<file path="src/rtl/ps2_pkg.sv">
`timescale 1ns/1ps
`default_nettype none
// ============================================================================
//  Module      : ps2_pkg
//  Description : Shared types and constants for the PS/2 keyboard receiver:
//                receive FSM state encoding, frame geometry, scan-code type
//                and the frame integrity check.
//  Revision    : 1.0 - initial release
// ============================================================================
package ps2_pkg;

  // Full frame on the wire: start, 8 data, parity, stop.
  localparam int PS2_FRAME_BITS = 11;

  // Bits captured after the start bit (data, parity, stop).
  localparam int PS2_SAMPLE_BITS = PS2_FRAME_BITS - 1;

  typedef logic [7:0] scan_code_t;

  typedef enum logic [1:0] {
    IDLE = 2'd0,
    RECV = 2'd1,
    DONE = 2'd2
  } ps2_state_t;

  // Captured bits are {stop, parity, data[7:0]}; a frame is good when the
  // data plus parity has an odd number of ones and the stop bit is high.
  function automatic logic frame_ok(input logic [PS2_SAMPLE_BITS-1:0] bits);
    return (^bits[PS2_SAMPLE_BITS-2:0]) & bits[PS2_SAMPLE_BITS-1];
  endfunction

endpackage
`default_nettype wire

</file>
<file path="src/rtl/ps2_fifo.sv">
`timescale 1ns/1ps
`default_nettype none
// ============================================================================
//  Module      : ps2_fifo
//  Description : Scan-code FIFO with extra-MSB pointers. The head entry is
//                held in a register so it stays stable (and keeps its last
//                value) when the FIFO runs empty. A push while full is only
//                accepted when a pop happens in the same cycle.
//  Revision    : 1.0 - initial release
// ============================================================================
module ps2_fifo
  import ps2_pkg::*;
#(
  parameter int DEPTH = 8
) (
  input  logic       clk,
  input  logic       rst,
  input  logic       push,
  input  logic [7:0] din,
  input  logic       pop,
  output logic [7:0] dout,
  output logic       full,
  output logic       empty
);

  localparam int AW = $clog2(DEPTH);
  localparam int PW = AW + 1;

  logic [PW-1:0] wr_ptr;
  logic [PW-1:0] rd_ptr;
  logic [PW-1:0] rd_ptr_nxt;
  logic [PW-1:0] count;
  scan_code_t    mem [DEPTH];
  scan_code_t    head;
  logic          do_pop;
  logic          do_push;

  assign empty      = (wr_ptr == rd_ptr);
  assign full       = (wr_ptr[AW] != rd_ptr[AW]) &&
                      (wr_ptr[AW-1:0] == rd_ptr[AW-1:0]);
  assign count      = wr_ptr - rd_ptr;
  assign rd_ptr_nxt = rd_ptr + PW'(1);

  // A pop frees a slot in the same cycle, so a full FIFO still takes a
  // push that coincides with a pop.
  assign do_pop  = pop && !empty;
  assign do_push = push && (!full || do_pop);
  assign dout    = head;

  // Pointer update; both wrap naturally through the extra MSB.
  always_ff @(posedge clk or posedge rst) begin
    if (rst) begin
      wr_ptr <= '0;
      rd_ptr <= '0;
    end else begin
      if (do_push) wr_ptr <= wr_ptr + PW'(1);
      if (do_pop)  rd_ptr <= rd_ptr_nxt;
    end
  end

  // Storage array write.
  always_ff @(posedge clk) begin
    if (do_push) mem[wr_ptr[AW-1:0]] <= din;
  end

  // Head register: follows the next entry on a pop, takes the incoming byte
  // when it becomes the new head, otherwise holds.
  always_ff @(posedge clk or posedge rst) begin
    if (rst) begin
      head <= '0;
    end else if (do_pop) begin
      if (count != PW'(1)) begin
        head <= mem[rd_ptr_nxt[AW-1:0]];
      end else if (do_push) begin
        head <= din;
      end
    end else if (empty && do_push) begin
      head <= din;
    end
  end

endmodule
`default_nettype wire

</file>
<file path="src/rtl/ps2_keyboard_rx.sv">
`timescale 1ns/1ps
`default_nettype none
// ============================================================================
//  Module      : ps2_keyboard_rx
//  Description : PS/2 keyboard receiver. Synchronizes the keyboard clock and
//                data pins, samples data on each ps2_clk falling edge, checks
//                parity and stop bit, and queues good scan codes in a FIFO
//                with a valid/ready read port. Stalled frames are aborted
//                after TIMEOUT_CYC clk cycles without a falling edge.
//  Revision    : 1.0 - initial release
// ============================================================================
module ps2_keyboard_rx
  import ps2_pkg::*;
#(
  parameter int FIFO_DEPTH  = 8,
  parameter int TIMEOUT_CYC = 50000
) (
  input  logic       clk,
  input  logic       rst,
  input  logic       ps2_clk,
  input  logic       ps2_data,
  output logic [7:0] data_o,
  output logic       valid_o,
  input  logic       ready_i,
  output logic       overflow_o,
  output logic       frame_err_o
);

  localparam int         TW       = $clog2(TIMEOUT_CYC + 1);
  localparam logic [3:0] LAST_BIT = 4'(PS2_SAMPLE_BITS - 1);

  // Synchronizers and edge detector
  logic clk_meta;
  logic clk_sync;
  logic clk_prev;
  logic dat_meta;
  logic dat_sync;
  logic fall;

  // Receive FSM and datapath
  ps2_state_t                 state;
  ps2_state_t                 state_nxt;
  logic [3:0]                 bit_cnt;
  logic [PS2_SAMPLE_BITS-1:0] shreg;
  logic [TW-1:0]              tmo_cnt;
  logic                       tmo_hit;
  logic                       push;
  logic                       frame_bad;
  logic                       abort;

  // FIFO interface
  logic fifo_full;
  logic fifo_empty;
  logic pop;

  // Two-flop synchronizers on both pins plus a third ps2_clk flop for edges.
  // Idle-high pins, so the chain resets to 1 and no edge is seen on release.
  always_ff @(posedge clk or posedge rst) begin
    if (rst) begin
      clk_meta <= 1'b1;
      clk_sync <= 1'b1;
      clk_prev <= 1'b1;
      dat_meta <= 1'b1;
      dat_sync <= 1'b1;
    end else begin
      clk_meta <= ps2_clk;
      clk_sync <= clk_meta;
      clk_prev <= clk_sync;
      dat_meta <= ps2_data;
      dat_sync <= dat_meta;
    end
  end

  assign fall    = clk_prev && !clk_sync;
  assign tmo_hit = (tmo_cnt == TW'(TIMEOUT_CYC - 1));

  // FSM state register.
  always_ff @(posedge clk or posedge rst) begin
    if (rst) state <= IDLE;
    else     state <= state_nxt;
  end

  // Next-state logic plus push / discard decisions for the finished frame.
  always_comb begin
    state_nxt = state;
    push      = 1'b0;
    frame_bad = 1'b0;
    abort     = 1'b0;
    case (state)
      IDLE: begin
        if (fall && !dat_sync) state_nxt = RECV;
      end
      RECV: begin
        if (fall) begin
          if (bit_cnt == LAST_BIT) state_nxt = DONE;
        end else if (tmo_hit) begin
          state_nxt = IDLE;
          abort     = 1'b1;
        end
      end
      DONE: begin
        state_nxt = IDLE;
        if (frame_ok(shreg)) push      = 1'b1;
        else                 frame_bad = 1'b1;
      end
      default: state_nxt = IDLE;
    endcase
  end

  // Bit capture, bit counter and inter-edge timeout counter.
  always_ff @(posedge clk or posedge rst) begin
    if (rst) begin
      bit_cnt <= '0;
      shreg   <= '0;
      tmo_cnt <= '0;
    end else begin
      case (state)
        RECV: begin
          if (fall) begin
            // LSB-first on the wire: shift in from the top so the data byte
            // ends up in shreg[7:0] after the stop bit.
            shreg   <= {dat_sync, shreg[PS2_SAMPLE_BITS-1:1]};
            bit_cnt <= bit_cnt + 4'd1;
            tmo_cnt <= '0;
          end else if (tmo_hit) begin
            bit_cnt <= '0;
            tmo_cnt <= '0;
          end else begin
            tmo_cnt <= tmo_cnt + TW'(1);
          end
        end
        default: begin
          bit_cnt <= '0;
          tmo_cnt <= '0;
        end
      endcase
    end
  end

  assign valid_o = !fifo_empty;
  assign pop     = valid_o && ready_i;

  // Error pulse for discarded frames and sticky overflow for dropped bytes.
  always_ff @(posedge clk or posedge rst) begin
    if (rst) begin
      frame_err_o <= 1'b0;
      overflow_o  <= 1'b0;
    end else begin
      frame_err_o <= frame_bad || abort;
      if (push && fifo_full && !pop) overflow_o <= 1'b1;
    end
  end

  ps2_fifo #(
    .DEPTH (FIFO_DEPTH)
  ) u_fifo (
    .clk   (clk),
    .rst   (rst),
    .push  (push),
    .din   (shreg[7:0]),
    .pop   (pop),
    .dout  (data_o),
    .full  (fifo_full),
    .empty (fifo_empty)
  );

endmodule
`default_nettype wire

</file>
<file path="config.mk">
export PLATFORM = ihp-sg13g2
export DESIGN_NAME = ps2_keyboard_rx
export DESIGN_NICKNAME = d
export VERILOG_FILES = /design/src/rtl/ps2_pkg.sv /design/src/rtl/ps2_fifo.sv /design/src/rtl/ps2_keyboard_rx.sv
export SDC_FILE = /design/constraint.sdc
export NUM_CORES = 1
export LEC_CHECK = 0
export BUFFER_PORTS_ARGS = -buffer_cell sg13g2_buf_2
export CAP_MARGIN = 30
export CORE_MARGIN = 20
export CORE_UTILIZATION = 55
export CTS_CLUSTER_DIAMETER = 60
export CTS_CLUSTER_SIZE = 5
export DETAILED_ROUTE_END_ITERATION = 10
export PLACE_DENSITY_LB_ADDON = 0.05
export SLEW_MARGIN = 20
export SYNTH_ARGS = -nofsm -noshare
export SYNTH_HDL_FRONTEND = slang
export SYNTH_SLANG_ARGS = --single-unit
</file>
<file path="constraint.sdc">
create_clock -name clk -period 1.4 [get_ports clk]
set_clock_uncertainty 0.15 [all_clocks]
set_input_delay 0.07 -clock clk [delete_from_list [all_inputs] [get_ports clk]]
set_output_delay 0.07 -clock clk [all_outputs]
set_load 0.05 [all_outputs]
</file>
==> results of run 1 <==
[layout by cell type (no fill, tap or decap), types with 15 or more instances in the layout]
master / n
sg13g2_dfrbpq_1: 117
sg13g2_buf_1: 80
sg13g2_mux2_1: 71
sg13g2_tiehi: 64
sg13g2_buf_4: 39
sg13g2_inv_1: 37
sg13g2_buf_2: 35
sg13g2_nand2_1: 30
sg13g2_nor2_1: 27
sg13g2_xnor2_1: 24
sg13g2_o21ai_1: 22
sg13g2_nand3_1: 22
sg13g2_buf_8: 22
sg13g2_a22oi_1: 15
[flip-flops by register name, summed over array words and instances (netlist names), 2 cells and up]
name and flops:
shreg 10, u_fifo.mem 64, tmo_cnt 16, bit_cnt 4, state 2, u_fifo.wr_ptr 4, u_fifo.dout 8, u_fifo.rd_ptr 4
[stage by stage]
step           cells  TNS [ns]
2_1_floorplan    573     -4.84
3_3_place_gp     643     -7.33
3_5_place_dp     643    -10.56
4_1_cts          714     -9.88
5_1_grt          720    -21.71
6_report         720    -16.59
[cell type report]
type | count | area, µm² | area share, %
Sequential cell | 119 | 5830 | 46.2
Clock inverter | 9 | 49.0 | 0.388
Multi-Input combinational cell | 317 | 4000 | 31.7
Timing Repair Buffer | 134 | 1270 | 10.1
Tie cell | 64 | 464 | 3.68
Inverter | 28 | 152 | 1.21
Clock buffer | 49 | 856 | 6.79
[cells in the mapped netlist (6+ instances only)]
master,count
sg13g2_dfrbpq_1,119
sg13g2_mux2_1,71
sg13g2_nand2_1,31
sg13g2_inv_1,28
sg13g2_nor2_1,28
sg13g2_buf_1,24
sg13g2_xnor2_1,24
sg13g2_nand3_1,22
sg13g2_o21ai_1,22
sg13g2_a22oi_1,15
sg13g2_a221oi_1,13
sg13g2_nor2b_1,12
sg13g2_xor2_1,12
sg13g2_nand4_1,11
sg13g2_a21oi_1,10
sg13g2_buf_4,10
sg13g2_or2_1,9
sg13g2_nand2b_1,7
sg13g2_buf_2,6
sg13g2_mux4_1,6
sg13g2_nand3b_1,6
[worst max-delay path, stage by stage (launching register included)]
cell and delay [ns]:
sg13g2_dfrbpq_1 0.19, sg13g2_xnor2_1 0.19, sg13g2_buf_1 0.11, sg13g2_nand2b_1 0.08, sg13g2_a221oi_1 0.14, sg13g2_mux2_2 0.18, sg13g2_buf_2 0.10, sg13g2_nand3_1 0.14
sg13g2_buf_8 0.14, sg13g2_mux2_1 0.14
[final timing paths]
check / start / endpoint / slack [ns] / depth (start not counted)
min in group asynchronous: rst / tmo_cnt[15] / 0.21 / 3
setup reg to reg: shreg[2] / u_fifo.mem[1][0] / -0.28 / 9
setup / recovery: shreg[2] / u_fifo.mem[1][0] / -0.28 / 9
max in group asynchronous: rst / tmo_cnt[2] / 0.59 / 4
hold reg to reg: dat_meta / dat_sync / 0.04 / 0
hold / removal: dat_meta / dat_sync / 0.04 / 0
[metal layers]
metal,up-vias,routed length [µm]
Metal5,-,107
Metal4,7,581
Metal3,111,8250
Metal2,1860,8860
Metal1,2215,-
[what timing repair did]
| item | in CTS | in global routing |
|---|---|---|
| hold buffers | 6 | 0 |
| pin swaps | 10 | 8 |
| resized for setup | 10 | 10 |
| setup buffers | 8 | 10 |
| hold endpoints to repair | 19 | 0 |
| endpoints found under the setup margin | 77 | 80 |
[logic make-up after synthesis]
logic type,count (synthesis)
xor gates and xnor gates,36
buffers and inverters,73
and+or+nand+nor,138
DFF,119
other,1
AOI/OAI and AO/OA,65
muxes,78
[power breakdown]
group	total [mW]	switching (mW)	internal, mW
clock network	2.76	1.04	1.71
logic	2.19	1.23	0.962
registers	5.06	0.103	4.96
total	10.0	2.38	7.63
==> results by group, run 1 <==
Status
  – Outcome: finished, violations left
  – Failing checks: fanout limit, setup timing

Final layout
  – Fraction of final layout cells sized beyond drive strength 1: 14.4%
  – Post-layout util: 69.2%
  – Number of antenna diodes: 0
  – Area growth from synthesis to layout: 20.3%
  – Finished layout cell area: 0.0126 mm²
  – Number of nets in the layout: 718
  – Final-layout fill cell count: between 800 and 900

GRT
  – Pin count of the biggest net entering global routing: 17
  – Overflow after GRT: 0
  – Number of antenna violations at the first check in global routing: 0
  – Number of global-route vias before repair: 4366
  – Metal4 capacity usage during global routing: 0.173%
  – Global route hottest layer: Metal2
  – GRT Metal2 Usage: 18.3%
  – Global-route wire length before repair: 28100 µm
  – GR Metal3 Demand/Resource: about an eighth
  – Global router's overall resource usage: just under 8%

Logic synthesis
  – Synthesized-area fraction occupied by ao, oa, aoi and oai cells: 6.74%
  – Multiplexer fraction of the synthesized cell area: approximately 15%
  – Avg Cell Area, Syn: 20.6 µm²
  – Count of warnings emitted by yosys: 1
  – Synth Instances: 510
  – Flip-flop cell with the highest count after synthesis: sg13g2_dfrbpq_1
  – Post-synthesis cell area: ~0.010 mm²
  – Xor and xnor area share after synthesis: 4.98%
  – Post-synth cell types: 34
  – Sequential share of the synthesized area: a little under three fifths
  – Synth top area cells: sg13g2_dfrbpq_1 56%, sg13g2_mux2_1 12%, sg13g2_xnor2_1 3.3%, sg13g2_mux4_1 2.2%, sg13g2_nand2_1 2.1%
  – Area share of the largest cell type after synthesis: 55.6%
  – Main combinational cell family by area after synthesis: multiplexers
  – Simple-gate share of the synthesized area: a little under an eighth
  – Flops & latches, synth: ~120
  – Post-synthesis cell type with the largest combined area: sg13g2_dfrbpq_1

Critical path
  – Start-to-end type of the worst setup path: reg -> reg
  – Worst setup EP type: flip-flop
  – Crit path required time: 1.55 ns
  – Data arrival, critical path: 1.83 ns
  – Startpoint type of the worst setup path: flip-flop
  – Maximum fanout along the worst path: 8

Detailed routing
  – Post-route DRC: 0
  – Wire length reported by the detailed router: between 15000 and 20000 µm
  – Wire length per cell: 24.7 µm
  – Routed vias: 4193
  – Remaining antenna violation count: 0
  – Detailed router's first-iteration violation count: 184
  – Via density per instance: between 5 and 6
  – Number of detailed-routing iterations run before antenna repair: 4

Placed design
  – Cell area reported after detailed placement: 0.0114 mm²
  – Half-perimeter wire length of the detailed placement result: approximately 13000 µm
  – Number of buffer cells added on primary ports: 15
  – Dpl ws: -0.221 ns
  – Routability Congestion: 0.482

Die
  – Row cnt: 35
  – Die boundary width: 178 µm
  – Die footprint: 0.0317 mm²
  – Well-tap cell count: 0
  – Die Ht: 178 µm
  – Top-level I/O count: 16
  – Initial cell density of the core: about 58%
  – Core ar.: 0.0182 mm²

STA
  – Number of hold violations in the final report: 0
  – Final-report setup violation count: 76
  – Unrepaired setup endpoints after global routing: true
  – Relative slew margins: 90.5%
  – Clock period minus final worst setup slack: between 1.5 and 2 ns
  – Final period utilization: 120%
  – Final setup slack of the worst path: -0.282 ns
  – Number of max-fanout violations in the final report: 1
  – Pins over their slew limit: 0
  – Highest Clock Rate: 594 MHz
  – Fin Hold WS: between 0.03 and 0.04 ns
  – Worst-Margin Slew: approximately 0.24 ns

Flow run
  – Count of maximum capacitance violations: 0

Power and ir drop
  – Static power due to leakage: 435 nW
  – Worst IR drop on VDD: between 10 and 15 mV
  – Final Total Pwr: 10.0 mW
  – Total power density per cell area: 793 mW/mm²

Clock tree
  – Max H-tree Level: 5
  – Clock slew at reported path FFs: 0.04 ns
  – Bufs on Longest Clock Path: 3
  – CTS sink count: 119
  – Cell at the root of the clock tree: sg13g2_buf_4
  – Total clock buffers created by CTS: 49
  – CTS tree: built
  – Clock insertion delay at the later pin of the skew report: 0.43 ns

Hold path
  – Worst min path class: reg -> reg
No activity file was read; power rests on OpenSTA's default activity.
==> run 2: changes to the inputs <==
--- a/config.mk
+++ b/config.mk
@@ -16,4 +16,5 @@
 export SLEW_MARGIN = 20
 export SYNTH_ARGS = -nofsm -noshare
 export SYNTH_HDL_FRONTEND = slang
+export SYNTH_HIERARCHICAL = 1
 export SYNTH_SLANG_ARGS = --single-unit
==> run 2 against run 1 <==
  * The run still ends with fanout limit, setup timing unresolved
  * Combinational power decreased by 5%
  * Sequential share of layout area increased by 0.59 points
  * First-iteration DRC count decreased by 28%
  * Sequential power decreased by 3%
  * Design area decreased by 1.1%
  * Area after synthesis decreased by 1.3%
  * Routed wire length decreased by 10%
  * Maximum frequency increased by 1.4%
  * Worst setup slack improved by 0.023 ns
  * Count of clock-buffer cells in the layout increased by 1
  * Register-to-register slack improved by 0.02 ns
  * Critical endpoint is now u_fifo/mem[2][5]
  * Largest power group unchanged
==> results by group, run 2 <==
Die
  – Well-tap cell count: 0
  – Core ar.: 0.0181 mm²
  – Top-level I/O count: 16
  – Row cnt: 35
  – Die footprint: about 0.031 mm²
  – Initial cell density of the core: 57.2%
  – Die boundary width: approximately 180 µm
  – Die Ht: 177 µm

Status
  – Outcome: finished, violations left
  – Failing checks: fanout limit, setup timing

Critical path
  – Start-to-end type of the worst setup path: reg -> reg
  – Maximum fanout along the worst path: 8
  – Count of cells along the worst register-to-register path: 10
  – Stages on the worst setup path: 10
  – Data arrival, critical path: 1.81 ns
  – Worst path cell trace: xnor2_1 -> xnor2_1 -> xnor2_1 -> xor2_1 -> nor2_2 -> nor2b_2 -> nor2b_2 -> nand3_1 -> buf_8 -> mux2_1
  – Reg-to-reg critical path endpoint: u_fifo/mem[2][5]
  – Top Family by Delay on Critical Path: simple AND/OR/NAND/NOR gates
  – Cell seen most often among critical-path stages: sg13g2_xnor2_1
  – Worst setup path startpoint: shreg[7]
  – Highest-delay cell along the critical path: sg13g2_dfrbpq_2
  – Largest stage delay on the critical path: 0.19 ns
  – Worst setup EP type: flip-flop
  – Startpoint type of the worst setup path: flip-flop
  – Internal reg-to-reg setup slack: -0.26 ns
  – Worst R2R Start: shreg[7]
  – Crit path required time: 1.55 ns
  – Number of buffers and inverters on the critical path: 1

STA
  – Pins over their slew limit: 0
  – Relative slew margins: a little under 90%
  – Unrepaired setup endpoints after global routing: true
  – Fin Hold WS: 0.0485 ns
  – Worst-Margin Slew: 0.319 ns
  – Final setup slack of the worst path: -0.259 ns
  – Final-report setup violation count: 76
  – Clock period minus final worst setup slack: 1.66 ns
  – Final period utilization: 118%
  – Highest Clock Rate: 603 MHz
  – Number of max-fanout violations in the final report: 1
  – Number of hold violations in the final report: 0
  – Setup Total Neg Slack: -13.21 ns

Logic synthesis
  – Most common library cells after synthesis: 119 x sg13g2_dfrbpq_1, 94 x sg13g2_mux2_1, 22 x sg13g2_xnor2_1
  – Post-synthesis cell area: 0.0104 mm²
  – Area share of the largest cell type after synthesis: 56.3%
  – Sequential share of the synthesized area: a little under three fifths
  – Most frequent cell after synthesis: sg13g2_dfrbpq_1
  – Flip-flop cell with the highest count after synthesis: sg13g2_dfrbpq_1
  – Avg Cell Area, Syn: between 20 and 25 µm²
  – Synth Instances: 427
  – Post-synthesis cell type with the largest combined area: sg13g2_dfrbpq_1
  – Post-synth cell types: 32
  – Flops & latches, synth: around 120
  – Synth top area cells: sg13g2_dfrbpq_1 56%, sg13g2_mux2_1 16%, sg13g2_mux4_1 5.9%, sg13g2_xnor2_1 3.1%, sg13g2_buf_8 2.1%
  – Count of warnings emitted by yosys: 4

Clock tree
  – Clock insertion delay at the later pin of the skew report: 0.42 ns
  – Total clock buffers created by CTS: slightly below 50
  – CTS tree: built
  – Clock slew at reported path FFs: 0.04 ns
  – Max H-tree Level: 5
  – Cell at the root of the clock tree: sg13g2_buf_4
  – Bufs on Longest Clock Path: 3
  – CTS sink count: 119

Hold path
  – Hold-critical path depth: 0
  – Hold path start: dat_meta
  – Worst min path class: reg -> reg
  – Capture endpoint of the worst hold path: dat_sync

Power and ir drop
  – Comb pwr share: 21.2%
  – Fraction of power consumed by the clock network: ~28%
  – Cell-internal power: 7.73 mW
  – Worst IR drop on VDD: 19.5 mV
  – Sequential power share: 50.3%
  – Static power due to leakage: around 440 nW
  – Switching Power: 2.03 mW
  – Total power density per cell area: 782 mW/mm²
  – Switching share of total power: 20.8%

Final layout
  – Fraction of final layout cells sized beyond drive strength 1: 18.2%
  – Commonest non-fill, non-tap cells in the layout: 112 x sg13g2_dfrbpq_1, 94 x sg13g2_mux2_1, 67 x sg13g2_buf_1
  – Number of nets in the layout: 639
  – Number of antenna diodes: 0
  – Largest register FFs: between 60 and 70
  – Area growth from synthesis to layout: 20.5%
  – Most common library cell in the layout ignoring fill and taps: sg13g2_dfrbpq_1

Detailed routing
  – Via density per instance: 5.61
  – Routed vias: 3599
  – Remaining antenna violation count: 0
  – Post-route DRC: 0
  – Wire length per cell: 24.9 µm
  – Wire length reported by the detailed router: 16000 µm
  – Number of detailed-routing iterations run before antenna repair: 6
  – Detailed router's first-iteration violation count: 133

Placed design
  – Half-perimeter wire length of the detailed placement result: 11400 µm
  – Routability Congestion: 0.460
  – Number of buffer cells added on primary ports: 15

GRT
  – Global router's overall resource usage: approximately 7.3%
  – Pin count of the biggest net entering global routing: 17
  – Overflow after GRT: 0
  – Number of antenna violations at the first check in global routing: 0
  – Number of global-route vias before repair: 3980
  – Global-route wire length before repair: 26000 µm

Flow run
  – Count of maximum capacitance violations: 0
run 2: changes by cell type after synthesis, sizes merged, moves of 12 or more:
| cell | change |
|---|---|
| mux2 | +24 |
| buf | -23 |
| a221oi | -13 |
| inv | -13 |
| a22oi | -12 |
| nand2 | -12 |
run 2: per-layer routing:
| layer | wire [µm] | up-vias | global-route usage, % |
|---|---|---|---|
| Metal5 | 0 | - | 0 |
| Metal1 | - | 1973 | - |
| Metal2 | 8860 | 1599 | 18.2 |
| Metal3 | 7030 | 27 | 11.7 |
| Metal4 | 124 | 0 | 0 |
run 2: cell type report:
| cell class | instances | area (µm²) |
|---|---|---|
| Sequential cell | 119 | 5840 |
| Fill cell | 781 | 5620 |
| Multi-Input combinational cell | 270 | 4060 |
| Timing Repair Buffer | 115 | 1120 |
| Clock buffer | 50 | 864 |
| Tie cell | 64 | 464 |
| Inverter | 15 | 83.5 |
| Clock inverter | 9 | 49.0 |
run 2: cell families after synthesis:
logic type | synth area share, %
flops | 56.3
mux | 22.7
simple gates | 9.39
buf+inv | 4.77
xor+xnor | 5.05
compound gates | 1.68
other cells | 0.0701
run 2: worst max path at each step:
| stage | end |
|---|---|
| 3_5_place_dp | u_fifo/mem[2][5] |
| 2_1_floorplan | u_fifo/mem[0][0] |
| 6_report | u_fifo/mem[2][5] |
| 5_1_grt | u_fifo/mem[2][5] |
| 3_3_place_gp | u_fifo/mem[4][2] |
| 4_1_cts | u_fifo/mem[2][5] |
run 2: stage by stage:
stage | power, mW | instances | util [%] | setup slack, ns | cell area, µm²
after floorplan | 6.48 | 490 | - | -0.294 | 10800
after global placement | 6.96 | 571 | 62.8 | -0.242 | 11400
after detailed placement | 6.97 | 572 | 62.8 | -0.239 | 11400
after CTS | 9.80 | 642 | 68.7 | -0.254 | 12400
after global routing | 10.1 | 642 | 69.0 | -0.350 | 12500
final | 9.76 | 642 | 69.0 | -0.259 | 12500
run 2: power by group through the flow:
stage	clock network [mW]	registers, mW	logic [mW]
after floorplan	0	5.04	1.44
after global placement	0	4.94	2.02
after detailed placement	0	4.95	2.02
after CTS	2.81	4.90	2.08
after global routing	2.99	4.91	2.23
final	2.78	4.90	2.07
run 2: worst reg2reg max path, stage delays in order, from the launching register on:
cell	delay, ns
sg13g2_dfrbpq_2	0.19
sg13g2_xnor2_1	0.10
sg13g2_xnor2_1	0.11
sg13g2_xnor2_1	0.12
sg13g2_xor2_1	0.12
sg13g2_nor2_2	0.09
sg13g2_nor2b_2	0.14
sg13g2_nor2b_2	0.13
sg13g2_nand3_1	0.14
sg13g2_buf_8	0.13
sg13g2_mux2_1	0.14
run 2: what timing repair did:
| action | in CTS | in global routing |
|---|---|---|
| setup endpoints to repair | 77 | 85 |
| resized for setup | 9 | 9 |
| pin swaps | 4 | 7 |
| setup buffers | 6 | 2 |
| hold buffers | 6 | 0 |
| hold endpoints to repair | 30 | 0 |
